[config.mk]
export PLATFORM = ihp-sg13g2
export DESIGN_NAME = pll_lock_sequencer
export DESIGN_NICKNAME = d
export VERILOG_FILES = /design/src/rtl/pll_lock_sequencer.sv
export SDC_FILE = /design/constraint.sdc
export NUM_CORES = 1
export LEC_CHECK = 0
export CORE_MARGIN = 20
export CORE_UTILIZATION = 42
export CTS_CLUSTER_DIAMETER = 100
export DETAILED_ROUTE_END_ITERATION = 7
export DONT_BUFFER_PORTS = 1
export PLACE_DENSITY = 0.67
export SLEW_MARGIN = 20
export SYNTH_ARGS = -nofsm -noshare
export SYNTH_HDL_FRONTEND = slang
export SYNTH_SLANG_ARGS = --single-unit
[constraint.sdc]
create_clock -name clk -period 1.9 [get_ports clk]
set_clock_uncertainty 0.2 [all_clocks]
set_input_delay 0 -clock clk [delete_from_list [all_inputs] [get_ports clk]]
set_output_delay 0 -clock clk [all_outputs]
set_load 0.1 [all_outputs]
[src/rtl/pll_lock_sequencer.sv]
// PLL power-up / recovery sequencer: holds the PLL in reset, qualifies LOCK, then releases sys_rst_n.
// Optional PLL_SEQ_BYPASS_FALLBACK_EN: FAULT runs the system from the reference clock via PLL bypass.
module pll_lock_sequencer #(
    parameter int unsigned HOLD_CYCLES   = 16,
    parameter int unsigned LOCK_TIMEOUT  = 4096,
    parameter int unsigned SETTLE_CYCLES = 256,
    parameter int unsigned MAX_RETRIES   = 3
) (
    input  logic       clk,
    input  logic       resetn,
    input  logic       pll_lock,
    input  logic       relock_req,
    output logic       pll_resetb,
    output logic       pll_bypass,
    output logic       sys_rst_n,
    output logic       locked,
    output logic       fault,
    output logic [3:0] retry_count
);

    localparam int unsigned MaxTiming =
        (HOLD_CYCLES > LOCK_TIMEOUT)
            ? ((HOLD_CYCLES > SETTLE_CYCLES) ? HOLD_CYCLES : SETTLE_CYCLES)
            : ((LOCK_TIMEOUT > SETTLE_CYCLES) ? LOCK_TIMEOUT : SETTLE_CYCLES);
    localparam int unsigned CntW = $clog2(MaxTiming) + 1;

    localparam logic [CntW-1:0] HoldLast    = CntW'(HOLD_CYCLES - 1);
    localparam logic [CntW-1:0] TimeoutLast = CntW'(LOCK_TIMEOUT - 1);
    localparam logic [CntW-1:0] SettleLast  = CntW'(SETTLE_CYCLES - 1);
    localparam logic [CntW-1:0] CntOne      = CntW'(1);
    localparam logic [3:0]      RetryMax    = 4'(MAX_RETRIES);

    typedef enum logic [2:0] {
        StHold,
        StWaitLock,
        StSettle,
        StRun,
        StFault
    } state_e;

    state_e          state_q, state_d;
    logic [CntW-1:0] cnt_q, cnt_d;
    logic [3:0]      retry_q, retry_d;
    logic            lock_meta_q, lock_s_q;
    logic            pll_resetb_q, pll_resetb_d;
    logic            sys_rst_n_q, sys_rst_n_d;
    logic            locked_q, locked_d;
    logic            fault_q, fault_d;

    logic hold_done;
    logic timeout_done;
    logic settle_done;

    assign hold_done    = (cnt_q == HoldLast);
    assign timeout_done = (cnt_q == TimeoutLast);
    assign settle_done  = (cnt_q == SettleLast);

    // pll_lock is asynchronous to clk; nothing downstream sees it before lock_s_q.
    always_ff @(posedge clk or negedge resetn) begin
        if (!resetn) begin
            lock_meta_q <= 1'b0;
            lock_s_q    <= 1'b0;
        end else begin
            lock_meta_q <= pll_lock;
            lock_s_q    <= lock_meta_q;
        end
    end

    always_comb begin
        state_d = state_q;
        retry_d = retry_q;

        if (relock_req) begin
            state_d = StHold;
            retry_d = 4'd0;
        end else begin
            case (state_q)
                StHold: begin
                    if (hold_done) begin
                        state_d = StWaitLock;
                    end
                end
                StWaitLock: begin
                    // A lock arriving on the timeout cycle still counts as a lock.
                    if (lock_s_q) begin
                        state_d = StSettle;
                    end else if (timeout_done) begin
                        if (retry_q < RetryMax) begin
                            retry_d = retry_q + 4'd1;
                            state_d = StHold;
                        end else begin
                            state_d = StFault;
                        end
                    end
                end
                StSettle: begin
                    if (!lock_s_q) begin
                        state_d = StWaitLock;
                    end else if (settle_done) begin
                        state_d = StRun;
                    end
                end
                StRun: begin
                    if (!lock_s_q) begin
                        state_d = StHold;
                    end
                end
                StFault: begin
                    state_d = StFault;
                end
                default: begin
                    state_d = StHold;
                end
            endcase
        end

        if (state_d == StRun) begin
            retry_d = 4'd0;
        end
    end

    // Counter runs only in the timed states and restarts on every transition or relock.
    always_comb begin
        cnt_d = cnt_q;
        if (relock_req || (state_d != state_q)) begin
            cnt_d = '0;
        end else if ((state_q == StHold) || (state_q == StWaitLock) || (state_q == StSettle)) begin
            cnt_d = cnt_q + CntOne;
        end
    end

    always_comb begin
        pll_resetb_d = (state_d != StHold) && (state_d != StFault);
        locked_d     = (state_d == StRun);
        fault_d      = (state_d == StFault);
`ifdef PLL_SEQ_BYPASS_FALLBACK_EN
        sys_rst_n_d  = (state_d == StRun) || (state_d == StFault);
`else
        sys_rst_n_d  = (state_d == StRun);
`endif
    end

    always_ff @(posedge clk or negedge resetn) begin
        if (!resetn) begin
            state_q      <= StHold;
            cnt_q        <= '0;
            retry_q      <= 4'd0;
            pll_resetb_q <= 1'b0;
            sys_rst_n_q  <= 1'b0;
            locked_q     <= 1'b0;
            fault_q      <= 1'b0;
        end else begin
            state_q      <= state_d;
            cnt_q        <= cnt_d;
            retry_q      <= retry_d;
            pll_resetb_q <= pll_resetb_d;
            sys_rst_n_q  <= sys_rst_n_d;
            locked_q     <= locked_d;
            fault_q      <= fault_d;
        end
    end

`ifdef PLL_SEQ_BYPASS_FALLBACK_EN
    logic pll_bypass_q, pll_bypass_d;

    assign pll_bypass_d = (state_d == StFault);

    always_ff @(posedge clk or negedge resetn) begin
        if (!resetn) begin
            pll_bypass_q <= 1'b0;
        end else begin
            pll_bypass_q <= pll_bypass_d;
        end
    end

    assign pll_bypass = pll_bypass_q;
`else
    assign pll_bypass = 1'b0;
`endif

    assign pll_resetb  = pll_resetb_q;
    assign sys_rst_n   = sys_rst_n_q;
    assign locked      = locked_q;
    assign fault       = fault_q;
    assign retry_count = retry_q;

endmodule

==> results of run 1 <==
## per-stage QoR
stage	std cells	setup WS, ns	area (sq um)
2_1_floorplan	136	0.3243	2359
3_3_place_gp	138	0.3394	2324
3_5_place_dp	138	0.2735	2324
5_1_grt	153	0.1190	2515
4_1_cts	148	0.2542	2478
6_report	153	0.2335	2515
## cells by family after synthesis
family	Yosys count	share of synthesized area, %
AOI/OAI and AO/OA	32	12.99
xor gates and xnor gates	8	4.924
buffers and inverters	14	6.078
DFF	24	49.85
muxes	1	0.8463
other	1	0.3077
and+or+nand+nor	56	25.00
## layer usage
layer | share of wire (%) | GRT usage (%)
Metal3 | 45 | 6.623
Metal2 | 52 | 9.996
Metal5 | 0 | 0
Metal4 | 2.4 | 0
## synth_stat cells, drive strengths merged
master	instances
dfrbpq	24
a21oi	13
nand4	10
o21ai	10
a22oi	9
buf	9
or3	8
or2	6
xor2	6
inv	5
nor2	5
and2	4
or4	4
nand2	3
nand3	3
nor2b	3
nor3	3
nand2b	2
nor4	2
xnor2	2
and3	1
and4	1
mux2	1
nand3b	1
tielo	1
## area by class of cell
type / instances / area share [%]
Multi-Input combinational cell: 97 / 41.05
Tie cell: 1 / 0.2886
Clock buffer: 5 / 2.886
Timing Repair Buffer: 21 / 7.937
Inverter: 5 / 1.082
Sequential cell: 24 / 46.75
## worst max-delay path, cell delays in order, from the launching register on
cell and delay [ns]:
dfrbpq_1 0.24, nand4_1 0.31, or4_1 0.30, a22oi_1 0.19, buf_1 0.19, a22oi_1 0.11
## power by group through the flow
stage / clock [mW] / sequential [mW] / combinational (mW)
2_1_floorplan: 0 / 0.700 / 0.0217
3_3_place_gp: 0 / 0.701 / 0.0206
3_5_place_dp: 0 / 0.701 / 0.0213
4_1_cts: 0.212 / 0.692 / 0.0350
5_1_grt: 0.228 / 0.692 / 0.0408
6_report: 0.203 / 0.692 / 0.0370
## registers in the layout (all words and copies together), names as in the netlist
register	count
lock_meta_q	1
state_q	3
pll_resetb	1
retry_count	4
locked	1
cnt_q	13
lock_s_q	1
## what timing repair did
action | in CTS | in global routing
gates resized for setup | 0 | 0
hold buffers | 5 | 0
endpoints found under the hold margin | 43 | 0
## path summary, 6_finish.rpt
path                                              endpoint                  start  depth (start not counted)  slack [ns]
worst max register to register        cnt_q[7]$_DFFE_PN0P_   cnt_q[6]$_DFFE_PN0P_                          5        0.23
min in group asynchronous             cnt_q[9]$_DFFE_PN0P_                 resetn                          2        0.20
max in group asynchronous       retry_count[2]$_DFFE_PN0P_                 resetn                          3        1.00
worst max-delay path                  cnt_q[7]$_DFFE_PN0P_   cnt_q[6]$_DFFE_PN0P_                          5        0.23
worst min-delay path                 cnt_q[11]$_DFFE_PN0P_  cnt_q[11]$_DFFE_PN0P_                          2        0.14
worst min register to register       cnt_q[11]$_DFFE_PN0P_  cnt_q[11]$_DFFE_PN0P_                          2        0.14
==> impl_metrics.csv, run 1 <==
group,metric,value,unit
outcome,status,"complete, no violations",
run,max_cap_violations,0,
clock_tree,cts_setup_buffers,0,
detailed_routing,drc,0,
detailed_routing,vias,1038,
setup_path,critPathArrivalTime,1.53,ns
grt,gr-usage-all-layers,4.054,%
detailed_routing,wl_metal3,1.656,mm
sta,slew_headroom,82.35,%
yosys,synth_fp_nets,140,
yosys,synth_area_leaders,"dfrbpq_1, a21oi_1, nand4_1",
detailed_routing,routedWlPerCell,23.87,microns
pwr,p_seq_share,74.3,%
clock_tree,cts-buffers-inserted,5,
detailed_routing,dr.pass1.iters,4,
yosys,netlist_area,0.002359,sq mm
pwr,combPwrFrac,4.0,%
floorplanning,nWellTaps,0,
detailed_routing,wirelength_metal2,1.906,mm
detailed_routing,viasPerCell,6.784,
clock_tree,clk_path_buf_depth,2,
yosys,synth_top_area_share,49.85,%
final_layout,layout_common_cells,"dfrbpq_1, buf_1, a21oi_1, nand4_1, o21ai_1",
place,hpwl,2.555,mm
detailed_routing,drt_first_iter_violations,23,
worst_hold_path,hold_class,"flip-flop to flip-flop",
sta,rsz0062_at_grt,"false",
clock_tree,path_clk_slew,0.04,ns
final_layout,fin_util,47.06,%
yosys,syn-mean-instance-area,17.34,sq um
pwr,leakage,188.5,nW
sta,timing.setup.tns,0,ns
setup_path,critPathRequiredTime,1.76,ns
sta,worst_slew_pin_slew,0.4426,ns
clock_tree,cts.sinks,24,
sta,max_freq,600.1,MHz
pwr,clkPwrFrac,21.8,%
pwr,switching_power,133.0,uW
yosys,synthCells,136,
yosys,synth_seq_cells,24,
sta,period_minus_slack,1.667,ns
clock_tree,htreeDepth,2,
floorplanning,rows,19,
floorplanning,num_io_pins,13,
grt,antenna_found_initial,0,
final_layout,syn_to_final_growth,6.615,%
final_layout,seqCellArea,0.001176,sq mm
detailed_routing,dr_wl_metal4,89,microns
final_layout,nets,159,
pwr,netSwitchingFraction,14.26,%
setup_path,path_class,"flip-flop to flip-flop",
setup_path,cp-end-kind,"flip-flop",
final_layout,drive_gt1_share,8.497,%
sta,setup_viol,0,
setup_path,crit_fanout,6,
place,io_buffers,0,
grt,grt_max_degree,25,
final_layout,multi_input_area,0.001032,sq mm
sta,drv_fanout,0,
floorplanning,die_w,114.9,microns
sta,whs,0.1395,ns
grt,grt_pass1_wl,5.810,mm
floorplanning,dieArea,0.01321,sq mm
clock_tree,cts_tree,"built",
detailed_routing,ant_nets,0,
sta,drv_slew,0,
grt,grt_overflow,0,
yosys,synth_top_area_cell,"dfrbpq_1",
final_layout,final_common_cell,"dfrbpq_1",
clock_tree,clk_latency,0.19,ns
pwr,fin_total_pwr,932.3,uW
floorplanning,initial_core_util,44.14,%
final_layout,diodes,0,
sta,period_share,87.71,%
setup_path,start_kind,"flip-flop",
pwr,ir_worst_vdd,2.153,mV
clock_tree,root_buffer,"buf_4",
grt,grt_pass1_vias,1001,
pwr,p_per_area,370.7,mW/mm^2
yosys,ys_warn_count,1,
pwr,internal_power,799.2,uW
detailed_routing,drt_wl_total,3.652,mm
floorplanning,die_h,114.9,microns
sta,finalHoldViolCount,0,
final_layout,nFillCells,315,
yosys,yosysSeqAreaShare,49.85,%
yosys,synthDistinctLibCells,30,
floorplanning,core,0.005343,sq mm
place,gp_congestion,0.4579,
(Power assumes the default switching activity.)
==> run 2, diff against run 1 <==
--- a/config.mk
+++ b/config.mk
@@ -11,6 +11,7 @@
 export DETAILED_ROUTE_END_ITERATION = 7
 export DONT_BUFFER_PORTS = 1
 export PLACE_DENSITY = 0.67
+export RECOVER_POWER = 50
 export SLEW_MARGIN = 20
 export SYNTH_ARGS = -nofsm -noshare
 export SYNTH_HDL_FRONTEND = slang
==> run 2 against run 1 <==
  * First-iteration DRC count up 13%
  * Combinational power about the same
  * Non-clock buffer count unchanged
  * Critical path type unchanged
==> impl_metrics.csv, run 2 (synthesis results as in run 1) <==
group,metric,value,unit
final_layout,regMostFlops,"cnt_q",
final_layout,design_area,0.002513,sq mm
clock_tree,root_buffer,"buf_4",
setup_path,r2r_slack,0.24,ns
setup_path,r2r-end,"cnt_q[7]$_DFFE_PN0P_",
clock_tree,cts_setup_buffers,0,
clock_tree,clk_path_buf_depth,2,
run,max_cap_violations,0,
sta,whs,0.1395,ns
clock_tree,cts.sinks,24,
final_layout,nets,159,
setup_path,start_kind,"flip-flop",
pwr,leakage,188.5,nW
pwr,netSwitchingFraction,14.33,%
grt,grt_pass1_vias,1001,
place,io_buffers,0,
worst_hold_path,hold_class,"flip-flop to flip-flop",
floorplanning,die_w,114.9,microns
floorplanning,rows,19,
clock_tree,path_clk_slew,0.04,ns
setup_path,crit_path_end,"cnt_q[7]$_DFFE_PN0P_",
sta,drv_fanout,0,
setup_path,crit_fanout,6,
detailed_routing,dr.pass1.iters,4,
sta,drv_slew,0,
clock_tree,hold_buffers,5,
setup_path,critPathArrivalTime,1.53,ns
grt,antenna_found_initial,0,
pwr,switching_power,133.7,uW
sta,period_minus_slack,1.665,ns
pwr,clkPwrFrac,21.8,%
floorplanning,nWellTaps,0,
sta,setup_viol,0,
grt,grt_overflow,0,
final_layout,final_common_cell,"dfrbpq_1",
detailed_routing,routedWlPerCell,23.85,microns
final_layout,nFillCells,316,
clock_tree,htreeDepth,2,
place,place_ws,0.2735,ns
clock_tree,clk_latency,0.19,ns
floorplanning,num_io_pins,13,
sta,timing.setup.tns,0,ns
final_layout,fin_util,47.03,%
pwr,fin_total_pwr,933.0,uW
detailed_routing,vias,1041,
clock_tree,cts-buffers-inserted,5,
sta,finalHoldViolCount,0,
grt,grt_pass1_wl,5.810,mm
detailed_routing,viasPerCell,6.804,
outcome,status,"complete, no violations",
setup_path,regToRegStartpoint,"cnt_q[6]$_DFFE_PN0P_",
sta,worst_slew_pin_slew,0.8193,ns
final_layout,drive_gt1_share,7.843,%
pwr,combPwrFrac,4.0,%
pwr,internal_power,799.2,uW
pwr,ir_worst_vdd,2.174,mV
final_layout,syn_to_final_growth,6.538,%
sta,max_freq,600.7,MHz
sta,setup_slack,0.2353,ns
floorplanning,die_h,114.9,microns
detailed_routing,ant_nets,0,
setup_path,cp-end-kind,"flip-flop",
setup_path,path_class,"flip-flop to flip-flop",
detailed_routing,drt_wl_total,3.649,mm
floorplanning,core,0.005343,sq mm
place,postPlaceCellArea,0.002324,sq mm
final_layout,layout_common_cells,"dfrbpq_1, buf_1, a21oi_1, nand4_1, o21ai_1",
pwr,p_per_area,371.3,mW/mm^2
sta,slew_headroom,67.33,%
place,gp_congestion,0.4579,
final_layout,diodes,0,
final_layout,fin_cells,153,
setup_path,critPathLaunch,"cnt_q[6]$_DFFE_PN0P_",
detailed_routing,drc,0,
sta,period_share,87.62,%
detailed_routing,drt_first_iter_violations,26,
place,dp.cells,138,
pwr,p_seq_share,74.2,%
grt,gr-usage-all-layers,4.054,%
grt,grt_max_degree,25,
clock_tree,cts_tree,"built",
final_layout,largest_reg_flops,13,
sta,rsz0062_at_grt,"false",
setup_path,critPathRequiredTime,1.76,ns
floorplanning,initial_core_util,44.14,%
setup_path,r2r.worst_path.cells,5,
place,hpwl,2.555,mm
clock_tree,post_cts_resized,0,
floorplanning,dieArea,0.01321,sq mm
-- run 2: critical path: stages, from the launching register on --
cell      delay (ns)
dfrbpq_1        0.24
nand4_1         0.31
or4_1           0.30
a22oi_1         0.19
buf_1           0.19
a22oi_1         0.11
-- run 2: routing by layer --
layer | wire, microns | vias to the layer above | GRT usage [%]
Metal5 | 0 | - | 0
Metal4 | 83 | 0 | 0
Metal3 | 1682 | 16 | 6.623
Metal2 | 1882 | 480 | 9.996
Metal1 | - | 545 | -
-- run 2: final cells by class --
type	count	area (sq um)	share of cell area (%)
clock buffers	5	72.58	2.888
multi-input cells	97	1032	41.08
inverters	5	27.22	1.083
repair buffers	21	197.8	7.870
tie cells	1	7.258	0.2888
flip-flops and latches	24	1176	46.79
-- run 2: worst min-delay path by stage --
stage / from / to / slack [ns] / depth (start not counted)
final: cnt_q[11]$_DFFE_PN0P_ / cnt_q[11]$_DFFE_PN0P_ / 0.14 / 2
after global placement: pll_lock / lock_meta_q$_DFF_PN0_ / -0.17 / 0
after CTS: relock_req / state_q[2]$_DFF_PN0_ / 0.14 / 2
after floorplan: pll_lock / lock_meta_q$_DFF_PN0_ / -0.17 / 0
after detailed placement: pll_lock / lock_meta_q$_DFF_PN0_ / -0.17 / 0
after global routing: cnt_q[3]$_DFFE_PN0P_ / cnt_q[3]$_DFFE_PN0P_ / 0.16 / 2
-- run 2: power groups by stage --
stage / Sequential, mW / Clock (mW) / Combinational (mW)
2_1_floorplan: 0.700 / 0 / 0.0217
3_3_place_gp: 0.701 / 0 / 0.0206
3_5_place_dp: 0.701 / 0 / 0.0213
4_1_cts: 0.692 / 0.212 / 0.0350
5_1_grt: 0.692 / 0.228 / 0.0408
6_report: 0.692 / 0.204 / 0.0370
==> run 3, diff against run 2 <==
--- a/config.mk
+++ b/config.mk
@@ -5,12 +5,13 @@
 export SDC_FILE = /design/constraint.sdc
 export NUM_CORES = 1
 export LEC_CHECK = 0
+export CAP_MARGIN = 30
 export CORE_MARGIN = 20
-export CORE_UTILIZATION = 42
+export CORE_UTILIZATION = 28
 export CTS_CLUSTER_DIAMETER = 100
 export DETAILED_ROUTE_END_ITERATION = 7
 export DONT_BUFFER_PORTS = 1
-export PLACE_DENSITY = 0.67
+export PLACE_DENSITY = 0.51
 export RECOVER_POWER = 50
 export SLEW_MARGIN = 20
 export SYNTH_ARGS = -nofsm -noshare
==> run 3 against run 2 <==
  * Sequential share of layout area shrank 0.13 points
  * Flip-flop and latch count is the same
  * Critical path depth shrank 1
  * Die area grew 31%
  * Combinational power shrank 1%
  * Cell count grew 0.65%
  * Worst hold slack gained 0.014 ns
==> impl_metrics.csv, run 3 (synthesis results as in run 1) <==
group,metric,value,unit
grt,grt_overflow,0,
pwr,internal_power,799.2,uW
clock_tree,path_clk_slew,0.04,ns
grt,grt_max_degree,25,
setup_path,cp-end-kind,"flip-flop",
sta,max_freq,635.7,MHz
detailed_routing,drt_wl_total,4.007,mm
clock_tree,htreeDepth,2,
sta,period_share,82.80,%
detailed_routing,vias,1056,
floorplanning,die_w,131.8,microns
sta,worst_slew_pin_slew,0.8256,ns
pwr,leakage,346.0,nW
pwr,ir_worst_vdd,1.499,mV
setup_path,cp_num_buf_inv,0,
final_layout,design_area,0.002520,sq mm
final_layout,final_common_cell,"dfrbpq_1",
clock_tree,clk_latency,0.19,ns
setup_path,critPathRequiredTime,1.77,ns
setup_path,critical-path-top-delay-family,"simple AND/OR/NAND/NOR gates",
grt,antenna_found_initial,0,
clock_tree,cts_tree,"built",
sta,setup_viol,0,
worst_hold_path,hold_class,"flip-flop to flip-flop",
setup_path,crit_fanout,8,
pwr,p_seq_share,74.5,%
grt,gr-usage-all-layers,3.177,%
detailed_routing,viasPerCell,6.857,
sta,rsz0062_at_grt,"false",
final_layout,largest_reg_flops,13,
setup_path,critical_path_depth,4,
place,postPlaceCellArea,0.002332,sq mm
setup_path,r2r_slack,0.33,ns
setup_path,path_class,"flip-flop to flip-flop",
clock_tree,cts-buffers-inserted,5,
place,hpwl,2.874,mm
detailed_routing,ant_nets,0,
final_layout,regMostFlops,"cnt_q",
place,place_ws,0.3440,ns
place,io_buffers,0,
detailed_routing,dr.pass1.iters,4,
clock_tree,cts.sinks,24,
final_layout,syn_to_final_growth,6.846,%
grt,grt_pass1_vias,970,
sta,setup_slack,0.3269,ns
final_layout,layout_common_cells,"dfrbpq_1, buf_1, a21oi_1, nand4_1, o21ai_1",
floorplanning,nWellTaps,0,
sta,drv_fanout,0,
sta,finalHoldViolCount,0,
pwr,p_per_area,369.3,mW/mm^2
final_layout,drive_gt1_share,7.792,%
setup_path,crit_path_max_incr_delay,0.39,ns
floorplanning,initial_core_util,29.75,%
final_layout,nets,160,
sta,drv_slew,0,
pwr,netSwitchingFraction,14.09,%
clock_tree,root_buffer,"buf_4",
pwr,switching_power,131.2,uW
final_layout,nFillCells,529,
floorplanning,core,0.007929,sq mm
pwr,clkPwrFrac,21.6,%
floorplanning,dieArea,0.01737,sq mm
clock_tree,post_cts_resized,0,
setup_path,critPathArrivalTime,1.44,ns
pwr,combPwrFrac,3.9,%
setup_path,slowest_stage,"nand4_1",
clock_tree,clk_path_buf_depth,2,
setup_path,r2r.worst_path.cells,4,
detailed_routing,drt_first_iter_violations,31,
place,dp.cells,139,
final_layout,fin_cells,154,
outcome,status,"complete, no violations",
setup_path,crit_path_end,"cnt_q[7]$_DFFE_PN0P_",
floorplanning,rows,23,
detailed_routing,routedWlPerCell,26.02,microns
setup_path,crit_chain,"a21oi_1, nand4_1, or3_2, a22oi_1",
setup_path,r2r-end,"cnt_q[7]$_DFFE_PN0P_",
run,max_cap_violations,0,
detailed_routing,drc,0,
sta,slew_headroom,67.07,%
setup_path,critPathLaunch,"state_q[0]$_DFF_PN0_",
floorplanning,num_io_pins,13,
place,gp_congestion,0.4640,
sta,timing.setup.tns,0,ns
sta,whs,0.1539,ns
clock_tree,cts_setup_buffers,0,
setup_path,start_kind,"flip-flop",
grt,grt_pass1_wl,6.112,mm
final_layout,diodes,0,
setup_path,regToRegStartpoint,"state_q[0]$_DFF_PN0_",
floorplanning,die_h,131.8,microns
worst_hold_path,hp-start,"cnt_q[3]$_DFFE_PN0P_",
sta,period_minus_slack,1.573,ns
-- run 3: repair_timing --
item / 4_1_cts / 5_1_grt
hold buffers: 5 / 0
endpoints found under the setup margin: 0 / 0
endpoints found under the hold margin: 42 / 0
-- run 3: worst min path at each step --
stage / endpoint / depth (start not counted)
6_report: cnt_q[3]$_DFFE_PN0P_ / 2
5_1_grt: cnt_q[3]$_DFFE_PN0P_ / 2
4_1_cts: cnt_q[11]$_DFFE_PN0P_ / 2
3_5_place_dp: lock_meta_q$_DFF_PN0_ / 0
3_3_place_gp: lock_meta_q$_DFF_PN0_ / 0
2_1_floorplan: lock_meta_q$_DFF_PN0_ / 0
-- run 3: area by class of cell --
type / count / area [sq um] / share of cell area (%)
timing repair buffer: 22 / 205.0 / 8.135
multi-input combinational: 97 / 1032 / 40.96
inverter: 5 / 27.22 / 1.080
sequential: 24 / 1176 / 46.65
clock buffer: 5 / 72.58 / 2.880
tie: 1 / 7.258 / 0.2880
-- run 3: stage by stage --
stage          power [mW]  util [%]
2_1_floorplan      0.7219         -
3_3_place_gp       0.7223     29.40
3_5_place_dp       0.7224     29.40
4_1_cts            0.9350     31.35
5_1_grt            0.9587     31.78
6_report           0.9308     31.78
-- run 3: power groups by stage --
stage | clock network [mW] | logic [mW] | registers (mW)
3_3_place_gp | 0 | 0.0203 | 0.702
6_report | 0.201 | 0.0365 | 0.693
5_1_grt | 0.226 | 0.0397 | 0.693
2_1_floorplan | 0 | 0.0217 | 0.700
3_5_place_dp | 0 | 0.0202 | 0.702
4_1_cts | 0.208 | 0.0342 | 0.693
-- run 3: routing by layer --
metal	global-route usage, %	vias to the layer above	wire length [microns]
Metal4	0.02700	0	93
Metal1	-	546	-
Metal3	4.913	25	1748
Metal5	0	-	0
Metal2	8.180	485	2165
-- run 3: worst min-delay path, delay by kind of cell, from the launching register on --
family | cells | cell delay [ns]
AO/OA/AOI/OAI | 1 | 0.04
XOR/XNOR | 1 | 0.09
flip-flops | 1 | 0.20
